The PDK used here is ASAP7 with modified .lib files: the timing, capacitance and power values were changed, while the .lef, .gds and wire RC files are unchanged. All results below are for the modified .lib, and differ from what the original PDK gives.

### src/rtl/key_led_ctrl.sv
// key_led_ctrl: per-channel key synchroniser/debouncer with press pulses and mode-selected LED drive
module key_led_ctrl #(
  parameter int          CH_NUM    = 4,
  parameter logic [19:0] CNT_MAX   = 20'd999_999,
  parameter logic [24:0] BLINK_MAX = 25'd24_999_999,
  parameter logic        LED_ON    = 1'b1
) (
  input  logic              sys_clk,
  input  logic              sys_rst_n,
  input  logic [CH_NUM-1:0] key_in,
  input  logic [1:0]        mode,
  output logic [CH_NUM-1:0] key_flag,
  output logic [CH_NUM-1:0] key_state,
  output logic [CH_NUM-1:0] led_out
);
  localparam int CW = (CNT_MAX == '0) ? 1 : $clog2(int'(CNT_MAX) + 1);
  localparam int BW = (BLINK_MAX == '0) ? 1 : $clog2(int'(BLINK_MAX) + 1);
  localparam logic [CW-1:0] CMAX = CW'(CNT_MAX);
  localparam logic [BW-1:0] BMAX = BW'(BLINK_MAX);
  logic [CH_NUM-1:0] s1, s2, stable, toggle_q, src;
  logic [CW-1:0] cnt [CH_NUM];
  logic [BW-1:0] bcnt;
  logic phase;
  assign stable = ~key_state;
  // two-flop synchroniser, idles at the released level
  always_ff @(posedge sys_clk or negedge sys_rst_n)
    if (!sys_rst_n) begin
      s1 <= '1;
      s2 <= '1;
    end else begin
      s1 <= key_in;
      s2 <= s1;
    end
  // debounce: stable level flips after CNT_MAX+1 consecutive differing samples; press emits a pulse
  always_ff @(posedge sys_clk or negedge sys_rst_n)
    if (!sys_rst_n) begin
      for (int k = 0; k < CH_NUM; k++) cnt[k] <= '0;
      key_flag  <= '0;
      key_state <= '0;
    end else begin
      for (int k = 0; k < CH_NUM; k++) begin
        key_flag[k] <= 1'b0;
        if (s2[k] == stable[k]) cnt[k] <= '0;
        else if (cnt[k] == CMAX) begin
          cnt[k]       <= '0;
          key_state[k] <= ~s2[k];
          key_flag[k]  <= ~s2[k];
        end else cnt[k] <= cnt[k] + 1'b1;
      end
    end
  // toggle latch flips on every press pulse regardless of mode
  always_ff @(posedge sys_clk or negedge sys_rst_n)
    if (!sys_rst_n) toggle_q <= '0;
    else toggle_q <= toggle_q ^ key_flag;
  // shared blink timebase: phase inverts each BLINK_MAX+1 cycles
  always_ff @(posedge sys_clk or negedge sys_rst_n)
    if (!sys_rst_n) begin
      bcnt  <= '0;
      phase <= 1'b0;
    end else if (bcnt == BMAX) begin
      bcnt  <= '0;
      phase <= ~phase;
    end else bcnt <= bcnt + 1'b1;
  // lit-pattern selected by mode
  always_comb
    src = (mode == 2'd0) ? key_state :
          (mode == 2'd1) ? toggle_q :
          (mode == 2'd2) ? (toggle_q & {CH_NUM{phase}}) : '0;
  // registered LED drive with fixed polarity
  always_ff @(posedge sys_clk or negedge sys_rst_n)
    if (!sys_rst_n) led_out <= {CH_NUM{~LED_ON}};
    else led_out <= LED_ON ? src : ~src;
endmodule
### config.mk
export PLATFORM = asap7
export DESIGN_NAME = key_led_ctrl
export DESIGN_NICKNAME = d
export VERILOG_FILES = /design/src/rtl/key_led_ctrl.sv
export SDC_FILE = /design/constraint.sdc
export NUM_CORES = 1
export LEC_CHECK = 0
export ABC_CLOCK_PERIOD_IN_PS = 565
export BC_NLDM_LIB_FILES = /design/modified/asap7sc7p5t_AO_RVT_FF_nldm_211120.lib /design/modified/asap7sc7p5t_INVBUF_RVT_FF_nldm_220122.lib /design/modified/asap7sc7p5t_OA_RVT_FF_nldm_211120.lib /design/modified/asap7sc7p5t_SIMPLE_RVT_FF_nldm_211120.lib /design/modified/asap7sc7p5t_SEQ_RVT_FF_nldm_220123.lib
export BUFFER_PORTS_ARGS = -buffer_cell BUFx4_ASAP7_75t_R
export CELL_PAD_IN_SITES_DETAIL_PLACEMENT = 2
export CELL_PAD_IN_SITES_GLOBAL_PLACEMENT = 2
export CORE_ASPECT_RATIO = 1.5
export CORE_MARGIN = 1.2
export CORE_UTILIZATION = 48
export CORNER = BC
export CTS_CLUSTER_SIZE = 8
export DETAILED_ROUTE_END_ITERATION = 7
export PLACE_DENSITY_LB_ADDON = 0.1
export SKIP_CTS_REPAIR_TIMING = 1
export SYNTH_ARGS = -nofsm -noshare
export SYNTH_HDL_FRONTEND = slang
export SYNTH_SLANG_ARGS = --single-unit
export TNS_END_PERCENT = 50
### constraint.sdc
# times in ps, capacitances in fF
create_clock -name sys_clk -period 565 [get_ports sys_clk]
set_clock_uncertainty 15 [all_clocks]
set_input_delay 56.5 -clock sys_clk [delete_from_list [all_inputs] [get_ports sys_clk]]
set_output_delay 56.5 -clock sys_clk [all_outputs]
set_load 2 [all_outputs]
### asap7_excerpts/config.mk
# Some lines of asap7/config.mk
# A value set with ?= is a default, which the design's own settings replace.
export DONT_USE_CELLS          = *x1p*_ASAP7* *xp*_ASAP7*
export DONT_USE_CELLS          += SDF* ICG*
export MIN_ROUTING_LAYER       ?= M2
export MIN_CLK_ROUTING_LAYER   ?= M4
export MAX_ROUTING_LAYER       ?= M7
### asap7_excerpts/tech.lef
# Some lines of asap7/lef/asap7_tech_1x_201209.lef
LAYER M2
  TYPE ROUTING ;
  DIRECTION HORIZONTAL ;
  WIDTH 0.018 ;
  PITCH 0.045 0.036 ;
END M2
LAYER M3
  TYPE ROUTING ;
  DIRECTION VERTICAL ;
  PITCH 0.036 ;
  WIDTH 0.018 ;
END M3
LAYER M4
  TYPE ROUTING ;
  DIRECTION HORIZONTAL ;
  PITCH 0.048 ;
  WIDTH 0.024 ;
END M4
LAYER M5
  TYPE ROUTING ;
  DIRECTION VERTICAL ;
  PITCH 0.048 ;
  WIDTH 0.024 ;
END M5
LAYER M6
  TYPE ROUTING ;
  DIRECTION HORIZONTAL ;
  PITCH 0.064 ;
  WIDTH 0.032 ;
END M6
LAYER M7
  TYPE ROUTING ;
  DIRECTION VERTICAL ;
  PITCH 0.064 ;
  WIDTH 0.032 ;
  TYPE ROUTING ;
  DIRECTION VERTICAL ;
END M7
# Some lines of asap7/lef/asap7sc7p5t_28_R_1x_220121a.lef
SITE asap7sc7p5t
  CLASS CORE ;
  SIZE 0.054 BY 0.270 ;
END asap7sc7p5t
### asap7_excerpts/setRC.tcl
# Some lines of asap7/setRC.tcl
# Resistance in kohm and capacitance in fF, per um of wire. Final timing uses extracted values instead.
set_layer_rc -layer M2 -resistance 4.62311E-02 -capacitance 1.84542E-01
set_layer_rc -layer M3 -resistance 3.63251E-02 -capacitance 1.53955E-01
set_layer_rc -layer M4 -resistance 2.03083E-02 -capacitance 1.89434E-01
set_layer_rc -layer M5 -resistance 1.93005E-02 -capacitance 1.71593E-01
set_layer_rc -layer M6 -resistance 1.18619E-02 -capacitance 1.76146E-01
set_layer_rc -layer M7 -resistance 1.25311E-02 -capacitance 1.47030E-01
set_wire_rc -signal -resistance 3.23151E-02 -capacitance 1.73323E-01
set_wire_rc -clock -resistance 5.13971E-02 -capacitance 1.44549E-01
### asap7_excerpts/modified/cells.lib
/* Modified .lib (not the original ASAP7 values) */
/* Excerpt of the modified library that the flow read. It holds, for a selection of cell families,
   the type with the most total area after synthesis. Some cells of the worst setup path after
   layout are included. Delay tables are given for some arcs of that path, cut to the rows and
   columns near its slews and loads. The other tables are samples, cut to their first index points.
   All files have the units and conditions of the first. Other cells, attributes and tables are
   omitted. */
/* /design/modified/asap7sc7p5t_AO_RVT_FF_nldm_211120.lib (modified) */
library (asap7sc7p5t_AO_RVT_FF_nldm_211120) {
  delay_model : table_lookup;
  capacitive_load_unit (1,ff);
  leakage_power_unit : "1pW";
  time_unit : "1ps";
  voltage_unit : "1V";
  input_threshold_pct_fall : 50;
  input_threshold_pct_rise : 50;
  nom_voltage : 0.77;
  output_threshold_pct_fall : 50;
  output_threshold_pct_rise : 50;
  slew_lower_threshold_pct_fall : 10;
  slew_lower_threshold_pct_rise : 10;
  slew_upper_threshold_pct_fall : 90;
  slew_upper_threshold_pct_rise : 90;
  lu_table_template (delay_template_7x7_x1) {
    variable_1 : input_net_transition;
    variable_2 : total_output_net_capacitance;
  }
  cell (AOI21x1_ASAP7_75t_R) {
    area : 0.11664;
    leakage_power () {
      value : 91.2956;
    }
    pin (Y) {
      direction : output;
      function : "(!A1 * !B) + (!A2 * !B)";
      max_capacitance : 23.04;
      timing () {
        related_pin : "A1";
        timing_sense : negative_unate;
        timing_type : combinational;
        cell_rise (delay_template_7x7_x1) {
          index_1 ("5, 10, 20");
          index_2 ("0.36, 0.72, 1.44");
          values ( \
            "5.19228, 6.0938, 7.81151", \
            "6.01026, 7.01248, 8.75994", \
            "7.1294, 8.2834, 10.3437" \
          );
        }
      }
    }
    pin (A1) {
      direction : input;
      capacitance : 1.2026;
    }
    pin (A2) {
      direction : input;
      capacitance : 1.05708;
    }
    pin (B) {
      direction : input;
      capacitance : 1.20437;
    }
  }
}
/* /design/modified/asap7sc7p5t_INVBUF_RVT_FF_nldm_220122.lib (modified) */
library (asap7sc7p5t_INVBUF_RVT_FF_nldm_211120) {
  lu_table_template (delay_template_7x7_x1) {
    variable_1 : input_net_transition;
    variable_2 : total_output_net_capacitance;
  }
  cell (BUFx2_ASAP7_75t_R) {
    area : 0.0729;
    leakage_power () {
      value : 125.249;
    }
    pin (Y) {
      direction : output;
      function : "A";
      max_capacitance : 92.16;
      timing () {
        related_pin : "A";
        timing_sense : positive_unate;
        timing_type : combinational;
        cell_rise (delay_template_7x7_x1) {
          index_1 ("5, 10, 20");
          index_2 ("1.44, 2.88, 5.76");
          values ( \
            "14.7579, 17.4177, 22.1339", \
            "16.5312, 19.1842, 23.9033", \
            "19.6739, 22.3102, 27.0174" \
          );
        }
      }
    }
    pin (A) {
      direction : input;
      capacitance : 0.744384;
    }
  }
  cell (INVx1_ASAP7_75t_R) {
    area : 0.04374;
    leakage_power () {
      value : 47.9458;
    }
    pin (Y) {
      direction : output;
      function : "!A";
      max_capacitance : 46.08;
      timing () {
        related_pin : "A";
        timing_sense : negative_unate;
        timing_type : combinational;
        cell_rise (delay_template_7x7_x1) {
          index_1 ("5, 10, 20");
          index_2 ("0.72, 1.44");
          values ( \
            "3.80956, 5.2581", \
            "4.89367, 6.49158", \
            "6.42789, 8.5504" \
          );
        }
      }
    }
    pin (A) {
      direction : input;
      capacitance : 0.895668;
    }
  }
}
/* /design/modified/asap7sc7p5t_OA_RVT_FF_nldm_211120.lib (modified) */
library (asap7sc7p5t_OA_RVT_FF_nldm_211120) {
  lu_table_template (delay_template_7x7_x1) {
    variable_1 : input_net_transition;
    variable_2 : total_output_net_capacitance;
  }
  cell (OAI21x1_ASAP7_75t_R) {
    area : 0.11664;
    leakage_power () {
      value : 71.4282;
    }
    pin (Y) {
      direction : output;
      function : "(!A1 * !A2) + (!B)";
      max_capacitance : 46.08;
      timing () {
        related_pin : "A1";
        timing_sense : negative_unate;
        timing_type : combinational;
        cell_rise (delay_template_7x7_x1) {
          index_1 ("5, 10");
          index_2 ("0.72, 1.44");
          values ( \
            "8.23403, 10.3032", \
            "9.85988, 11.8966" \
          );
        }
      }
    }
    pin (A1) {
      direction : input;
      capacitance : 1.20203;
    }
    pin (A2) {
      direction : input;
      capacitance : 1.04655;
    }
    pin (B) {
      direction : input;
      capacitance : 1.33752;
    }
  }
}
/* /design/modified/asap7sc7p5t_SIMPLE_RVT_FF_nldm_211120.lib (modified) */
library (asap7sc7p5t_SIMPLE_RVT_FF_nldm_250407) {
  lu_table_template (delay_template_7x7) {
    variable_1 : input_net_transition;
    variable_2 : total_output_net_capacitance;
  }
  power_lut_template (power_template_7x7) {
    variable_1 : input_transition_time;
    variable_2 : total_output_net_capacitance;
  }
  cell (AND2x2_ASAP7_75t_R) {
    area : 0.08748;
    pin (Y) {
      direction : output;
      function : "(A * B)";
      max_capacitance : 92.16;
      timing () {
        related_pin : "B";
        timing_sense : positive_unate;
        timing_type : combinational;
        cell_rise (delay_template_7x7) {
          index_1 ("5, 10");
          index_2 ("1.44, 2.88");
          values ( \
            "10.6234, 12.4567", \
            "11.6854, 13.5108" \
          );
        }
      }
    }
    pin (A) {
      direction : input;
      capacitance : 0.723875;
    }
    pin (B) {
      direction : input;
      capacitance : 0.738574;
    }
  }
  cell (AND3x1_ASAP7_75t_R) {
    area : 0.08748;
    cell_leakage_power : 76.0891;
    leakage_power () {
      value : 76.0891;
    }
    pin (Y) {
      direction : output;
      function : "(A * B * C)";
      max_capacitance : 46.08;
      internal_power () {
        related_pin : "C";
        rise_power (power_template_7x7) {
          index_1 ("5, 10");
          index_2 ("0.72, 1.44");
          values ( \
            "0.420065, 0.431472", \
            "0.407679, 0.418963" \
          );
        }
      }
    }
    pin (A) {
      direction : input;
      capacitance : 0.836252;
    }
    pin (B) {
      direction : input;
      capacitance : 0.783932;
    }
    pin (C) {
      direction : input;
      capacitance : 0.826134;
    }
  }
  cell (NAND2x1_ASAP7_75t_R) {
    area : 0.08748;
    cell_leakage_power : 72.2926;
    leakage_power () {
      value : 72.2926;
    }
    pin (Y) {
      direction : output;
      function : "(!A) + (!B)";
      max_capacitance : 46.08;
      timing () {
        related_pin : "A";
        timing_sense : negative_unate;
        timing_type : combinational;
        cell_rise (delay_template_7x7) {
          index_1 ("5, 10, 20");
          index_2 ("0.72, 1.44, 2.88");
          values ( \
            "6.51415, 8.19605, 11.4654", \
            "7.89094, 9.58289, 12.8745", \
            "10.3272, 12.3404, 15.7618" \
          );
        }
      }
      internal_power () {
        related_pin : "B";
        rise_power (power_template_7x7) {
          index_1 ("5, 10");
          index_2 ("0.72, 1.44, 2.88");
          values ( \
            "0.194244, 0.212372, 0.228958", \
            "0.177162, 0.19289, 0.211183" \
          );
        }
      }
    }
    pin (A) {
      direction : input;
      capacitance : 1.06819;
    }
    pin (B) {
      direction : input;
      capacitance : 1.06974;
    }
  }
  cell (NOR2x1_ASAP7_75t_R) {
    area : 0.08748;
    cell_leakage_power : 42.6618;
    leakage_power () {
      value : 42.6618;
    }
    pin (Y) {
      direction : output;
      function : "(!A * !B)";
      max_capacitance : 46.08;
      timing () {
        related_pin : "A";
        timing_sense : negative_unate;
        timing_type : combinational;
        cell_rise (delay_template_7x7) {
          index_1 ("5, 10, 20");
          index_2 ("0.72, 1.44");
          values ( \
            "4.94239, 6.31843", \
            "5.83015, 7.25011", \
            "6.97387, 8.66686" \
          );
        }
      }
    }
    pin (A) {
      direction : input;
      capacitance : 1.00228;
    }
    pin (B) {
      direction : input;
      capacitance : 1.01585;
    }
  }
  cell (OR3x1_ASAP7_75t_R) {
    area : 0.08748;
    cell_leakage_power : 77.1751;
    leakage_power () {
      value : 77.1751;
    }
    pin (Y) {
      direction : output;
      function : "(A) + (B) + (C)";
      max_capacitance : 46.08;
    }
    pin (A) {
      direction : input;
      capacitance : 0.784434;
    }
    pin (B) {
      direction : input;
      capacitance : 0.735824;
    }
    pin (C) {
      direction : input;
      capacitance : 0.775522;
    }
  }
  cell (OR4x2_ASAP7_75t_R) {
    area : 0.11664;
    pin (Y) {
      direction : output;
      function : "(A) + (B) + (C) + (D)";
      max_capacitance : 92.16;
      timing () {
        related_pin : "C";
        timing_sense : positive_unate;
        timing_type : combinational;
        cell_fall (delay_template_7x7) {
          index_1 ("40, 80");
          index_2 ("2.88, 5.76, 11.52, 23.04");
          values ( \
            "41.2389, 46.5975, 55.359, 70.5185", \
            "46.8088, 52.3533, 61.3042, 76.6622" \
          );
        }
      }
    }
    pin (A) {
      direction : input;
      capacitance : 0.788344;
    }
    pin (B) {
      direction : input;
      capacitance : 0.736764;
    }
    pin (C) {
      direction : input;
      capacitance : 0.73402;
    }
    pin (D) {
      direction : input;
      capacitance : 0.755658;
    }
  }
  cell (OR5x1_ASAP7_75t_R) {
    area : 0.11664;
    pin (Y) {
      direction : output;
      function : "(A) + (B) + (C) + (D) + (E)";
      max_capacitance : 46.08;
      timing () {
        related_pin : "E";
        timing_sense : positive_unate;
        timing_type : combinational;
        cell_fall (delay_template_7x7) {
          index_1 ("20, 40");
          index_2 ("2.88, 5.76, 11.52");
          values ( \
            "42.9658, 51.6172, 66.645", \
            "45.4115, 54.0952, 69.131" \
          );
        }
      }
    }
    pin (A) {
      direction : input;
      capacitance : 0.680808;
    }
    pin (B) {
      direction : input;
      capacitance : 0.626974;
    }
    pin (C) {
      direction : input;
      capacitance : 0.624569;
    }
    pin (D) {
      direction : input;
      capacitance : 0.625056;
    }
    pin (E) {
      direction : input;
      capacitance : 0.673979;
    }
  }
  cell (TIEHIx1_ASAP7_75t_R) {
    area : 0.04374;
    cell_leakage_power : 0.821604;
    leakage_power () {
      value : 0.821604;
    }
    pin (H) {
      direction : output;
      function : "1";
    }
  }
  cell (XOR2x2_ASAP7_75t_R) {
    area : 0.16038;
    cell_leakage_power : 116.713;
    leakage_power () {
      value : 116.713;
    }
    pin (Y) {
      direction : output;
      function : "(A * !B) + (!A * B)";
      max_capacitance : 92.16;
      timing () {
        related_pin : "B";
        timing_sense : non_unate;
        timing_type : combinational;
        cell_rise (delay_template_7x7) {
          index_1 ("10, 20, 40");
          index_2 ("1.44, 2.88");
          values ( \
            "28.947, 31.9403", \
            "32.3216, 35.3123", \
            "37.3705, 40.3478" \
          );
        }
      }
    }
    pin (A) {
      direction : input;
      capacitance : 1.25474;
    }
    pin (B) {
      direction : input;
      capacitance : 1.36299;
    }
  }
}
/* /design/modified/asap7sc7p5t_SEQ_RVT_FF_nldm_220123.lib (modified) */
library (asap7sc7p5t_SEQ_RVT_FF_nldm_220123) {
  lu_table_template (delay_template_7x7) {
    variable_1 : input_net_transition;
    variable_2 : total_output_net_capacitance;
  }
  power_lut_template (passive_power_template_7x1) {
    variable_1 : input_transition_time;
  }
  cell (DFFASRHQNx1_ASAP7_75t_R) {
    area : 0.37908;
    leakage_power () {
      value : 133.47;
    }
    pin (QN) {
      direction : output;
      function : "IQN";
      max_capacitance : 46.08;
      timing () {
        related_pin : "CLK";
        timing_sense : non_unate;
        timing_type : rising_edge;
        cell_fall (delay_template_7x7) {
          index_1 ("5, 10, 20");
          index_2 ("1.44, 2.88, 5.76");
          values ( \
            "35.1834, 40.6782, 49.0592", \
            "36.5208, 42.0162, 50.3947", \
            "38.9533, 44.4562, 52.8351" \
          );
        }
      }
    }
    pin (CLK) {
      direction : input;
      capacitance : 0.618877;
      internal_power () {
        when : "(!D * !RESETN * !SETN * !QN)";
        rise_power (passive_power_template_7x1) {
          index_1 ("5, 10");
          values ( \
            "0.31443, 0.30988" \
          );
        }
      }
    }
    pin (D) {
      direction : input;
      capacitance : 0.766818;
    }
    pin (RESETN) {
      direction : input;
      capacitance : 0.987578;
    }
    pin (SETN) {
      direction : input;
      capacitance : 1.43229;
    }
    ff (IQN,IQNN) {
      clear : "!SETN";
      clocked_on : "CLK";
      next_state : "!D";
      preset : "!RESETN";
    }
  }
}
# results with the modified .lib
[Word level (Yosys, flattened, before mapping)]
Cells that the tools add are included.
Operators by class
  muxes and demuxes: 20
  equal/unequal tests: 11
  add/subtract/negate cells: 5
  bitwise gates (word level): 12
  reduce and logical (&&, ||, !) cells: 5
Operators with widths (count)
  20-bit 2-to-1 mux: 8
  20-bit by 1-bit adder with 20-bit output, second input constant: 4
  20-bit equality test, second input constant: 4
  25-bit by 1-bit adder with 25-bit output, second input constant: 1
  25-bit equality test, second input constant: 1
  25-bit 2-to-1 mux: 1
  4-bit 2-to-1 mux: 3
  1-bit NOT: 9
  1-bit 2-to-1 mux: 8
  2-bit AND reduction: 4
  4-bit bitwise AND: 1
  1-bit equality test: 4
  4-bit NOT: 1
  4-bit XOR: 1
  2-bit by 1-bit equality test with 1-bit output, second input constant: 1
  2-bit equality test, second input constant: 1
  2-bit logical NOT: 1
Word-level totals
  input port bits: 8
  bits in registers: 130
  output and inout bits: 12
  logic and storage cells: 68

[Depth between registers and ports, before layout]
  depth in word-level cells: 4
  gate-level depth with buffers: 7
  gate-level depth less buffers: 5

[Worst setup path before layout]
Ideal clock, no wire load.
  kind: register to register
  from: reg cnt[0] (netlist bit)
  to: reg cnt[15] (netlist bit)
  path buffers: 2
  stages on the path, launching flop included: 8
  clock period less this slack: 265.7 ps
  arrival: 238.0 ps
  library setup time: 12.6 ps
  data required time: 537.4 ps
  path slack: 299.3 ps
  cells stage by stage: DFFASRHQNx1 > OR5x1 > BUFx3 > OR4x2 > BUFx6f > OR5x1 > XOR2x2 > AND2x2
Between the ends
  cells in the longest elaborated chain, start to end: 3
  elaborated cells between the ends (all ways): 4
  classes of those cells: add/sub: 1; eq/ne: 1; mux: 2
Ends and longest elaborated chain
  start: declaration: line 21  | logic [CW-1:0] cnt [CH_NUM];
  start signal: indexed assignment: line 48  | end else cnt[k] <= cnt[k] + 1'b1;
  20-bit by 1-bit adder with 20-bit output or 20-bit equality test (tied branches): line 48, 44
  20-bit 2-to-1 mux *: line 44  | else if (cnt[k] == CMAX) begin
  20-bit 2-to-1 mux *: line 43  | if (s2[k] == stable[k]) cnt[k] <= '0;
Mark *: on every way between the ends. The rest lies on a longest branch, timed or not.
A chain may end at the register's enable or synchronous reset.

[Final worst setup path]
Same ends and word-level chain as after synthesis.

[The excerpt's cells in the synthesized netlist]
Instances and area
  DFFASRHQNx1: count 130, total area 49.280 sq um
  AND3x1: count 70, total area 6.124 sq um
  NAND2x1: count 60, total area 5.249 sq um
  XOR2x2: count 25, total area 4.010 sq um
  OR3x1: count 35, total area 3.062 sq um
  AND2x2: count 25, total area 2.187 sq um
  OAI21x1: count 18, total area 2.100 sq um
  INVx1: count 42, total area 1.837 sq um
  OR5x1: count 13, total area 1.516 sq um
  NOR2x1: count 12, total area 1.050 sq um
  OR4x2: count 6, total area 0.700 sq um
  BUFx2: count 7, total area 0.510 sq um
  AOI21x1: count 4, total area 0.467 sq um
  TIEHIx1: count 1, total area 0.044 sq um
  other types (19): count 103, total area 11.445 sq um
  total: count 551, total area 89.580 sq um

[Slew, load and delay along the final worst setup path]
With extracted wires. A load is pins plus wire; the timer also models wire resistance, so a delay can differ from the table's value at that load.
Start of the path
  kind: register to register
  launch clock arrival: 79.5 ps
Arcs
  DFFASRHQNx1: timing arc CLK -> QN, transitions rise -> fall, wire delay to the input 0.0 ps, input slew 14.4 ps, fanout 5, load capacitance 5.18 fF, arc delay 49.7 ps, output arrival 129.2 ps
  OR5x1: timing arc E -> Y, transitions fall -> fall, wire delay to the input 0.2 ps, input slew 34.4 ps, fanout 7, load capacitance 6.92 fF, arc delay 56.1 ps, output arrival 185.5 ps
  OR4x2: timing arc C -> Y, transitions fall -> fall, wire delay to the input 0.7 ps, input slew 44.9 ps, fanout 9, load capacitance 9.10 fF, arc delay 51.7 ps, output arrival 238.0 ps
  OR5x1: timing arc E -> Y, transitions fall -> fall, wire delay to the input 0.5 ps, input slew 34.8 ps, fanout 2, load capacitance 2.88 fF, arc delay 44.6 ps, output arrival 283.0 ps
  XOR2x2: timing arc B -> Y, transitions fall -> rise, wire delay to the input 0.5 ps, input slew 23.9 ps, fanout 1, load capacitance 0.87 fF, arc delay 32.1 ps, output arrival 315.6 ps
  AND2x2: timing arc B -> Y, transitions rise -> rise, wire delay to the input 0.1 ps, input slew 8.6 ps, fanout 1, load capacitance 0.92 fF, arc delay 10.7 ps, output arrival 326.4 ps
At the end point
  arrival: 326.5 ps
  data required time: 614.3 ps
  path slack: 287.8 ps

# results with the modified .lib
==> metrics <==
status complete, no violations; vias in the first global route 5,719; Max clock buf depth 2; via total after detailed routing 5,786; DIE AREA 259 sq um; critical path type reg2reg; worst r2r path cells 5; GPL Wtd Cong 0.576; die height 19.1 microns; most frequent cells after synthesis DFFASRHQNx1, AND3x1, NAND2x1; Seq cells post-synth 130; RSZ-0062 raised after global routing no; global-route wire length before repair slightly below 3 mm; Final Max Tran Viols 0; DRT Pass-1 Iters 4; Leak between 40 and 50 nW; WP data required 614 ps; Core ar. 182 sq um; Final min period about 280 ps; Synth-to-Final Area Change 19.0%; Routed M3 length 1.06 mm; Worst EP arrival about 330 ps; worst r2r src cnt[0]$_DFF_PN0_; worst-case vdd ir drop 3.58 mV; largest family of logic cells by synthesized area simple AND/OR/NAND/NOR gates; share of cells above drive strength 1 0.234; worst hold path type in2async; wire length on M4 65 microns; Top Metal Used M5; crit path capture type register; HPWL Detailed 1.24 mm; # clock sinks 130; TritonCTS clock tree done; RR Endpoint cnt[15]$_DFF_PN0_; Non-Filler Instances between 800 and 900; Final ANT Viol Nets 0; CTS HTree Levels 4; R2R setup slack around 290 ps; Slew @ Worst Pin between 200 and 250 ps; most numerous cell in the Yosys netlist DFFASRHQNx1; Slew Limit Headroom 0.238; Synth Cell Area 89.6 sq um; Synth cell types 33; port buffer count 19; top post-synthesis cells by area DFFASRHQNx1, AND3x1, NAND2x1; post-synthesis adder-cell area fraction 0; Final Net Count 735; synthesized area per cell approximately 0.16 sq um; IO Pins 20; Tcrit/Tclk final 0.491; via/cell ratio between 6 and 7; Yosys top cell by area DFFASRHQNx1; post-synth top area share 0.550; max-cap violations 0; Mapped Cells about 550; Hold Violations, Final 0; crit path launch cnt[0]$_DFF_PN0_; Initial DRC Count 100; f_max 3610 MHz; sequential fraction of the synthesis area 0.550; XOR/XNOR Fraction of Synth Area 0.0610; Cell Rows 61; Synth Flop Type DFFASRHQNx1; # fillers 1,200; simple-gate share of the synthesized area 0.302; largest net degree at the start of global routing 84; CTS Root Buffer Type BUFx4; startpoint types register; fraction of the mapped netlist area in compound gates 0.0576; async set or reset register ratio after synthesis 1.00; Worst-path clk slew 15 ps; Initial Util 0.491; WL per Instance 2.06 microns; clock latency on the worst-skew pair 80 ps; M2 WL 626 microns; Final setup viols 0; die width 13.6 microns; antenna cells 0; Total GRT Usage 0.0849; gr ovfl total 0; wirelength, routed 1.78 mm; TritonCTS Buffers 17; Max Fanout on Critical Path 9; Placed Cells 814; DRC 0; YS warnings 1; PwrDens 5370 nW/um^2; Post-Route Setup TNS 0 ps
## layout make-up
cell class / instances / area [sq um] / area share
inverter: 42 / 1.84 / 0.0172
clock inverter: 7 / 0.496 / 0.00465
clock buffer: 25 / 4.71 / 0.0442
timing repair buffer: 37 / 3.34 / 0.0313
tap: 122 / 3.56 / 0.0334
tie: 130 / 5.69 / 0.0534
multi-input combinational: 369 / 37.7 / 0.353
sequential: 130 / 49.3 / 0.462
## sequential cells by signal, indices dropped and copies added, names as in the netlist
signal	cells
key_flag	4
s1	4
phase	1
s2	4
led_out	4
cnt	80
key_state	4
toggle_q	4
bcnt	25
## logic make-up after synthesis
logic type	Yosys count
and+or+nand+nor	291
AOI/OAI and AO/OA	44
DFF	130
other	1
buffers and inverters	51
xor gates and xnor gates	34
## worst max-delay path by stage
stage                        end  depth (start not counted)
3_5_place_dp   cnt[15]$_DFF_PN0_                          5
6_report       cnt[15]$_DFF_PN0_                          5
4_1_cts        cnt[15]$_DFF_PN0_                          5
3_3_place_gp   cnt[15]$_DFF_PN0_                          5
5_1_grt        cnt[15]$_DFF_PN0_                          5
2_1_floorplan  cnt[15]$_DFF_PN0_                          7
## layout by cell type, fill, tap and decap left out, drive strengths merged, types with 3 or more instances in the layout
cell / n
OAI22: 4
AOI21: 4
XOR2: 25
AND2: 25
XNOR2: 9
AO21: 5
INV: 49
NAND2: 60
DFFASRHQN: 130
OR4: 30
AND3: 70
OR3: 39
OR2: 25
AND4: 10
AND5: 4
OAI21: 18
OR5: 13
NOR2: 12
TIEHI: 130
OA211: 3
OA21: 6
BUF: 62
## worst max-delay path, cell delays in order (launching register included)
cell and delay, ps:
DFFASRHQNx1 50, OR5x1 56, OR4x2 52, OR5x1 45
XOR2x2 32, AND2x2 11
## power breakdown
part	internal (mW)	total [mW]	switching, mW
combinational	0.0116	0.0401	0.0285
sequential	0.192	0.197	0.00515
clock	0.168	0.335	0.168
## metrics by stage
stage	util	hold slack (ps)	setup WS [ps]	total power, mW	instance area [sq um]
CTS	0.578	-32.7	291	0.575	105
finish	0.585	0.848	288	0.572	107
global route	0.585	4.57	286	0.590	107
global placement	0.550	12.2	301	0.239	100
floorplan	-	11.9	299	0.227	95.2
detailed placement	0.550	13.1	297	0.239	100
## routing by layer
metal / GRT usage / vias to the layer above
M2: 0.171 / 3468
M4: 0.0214 / 20
M1: - / 2131
M5: 0.0188 / 0
M7: 0 / -
M6: 0 / 0
M3: 0.198 / 167
Power figures use the tool's default switching activity.
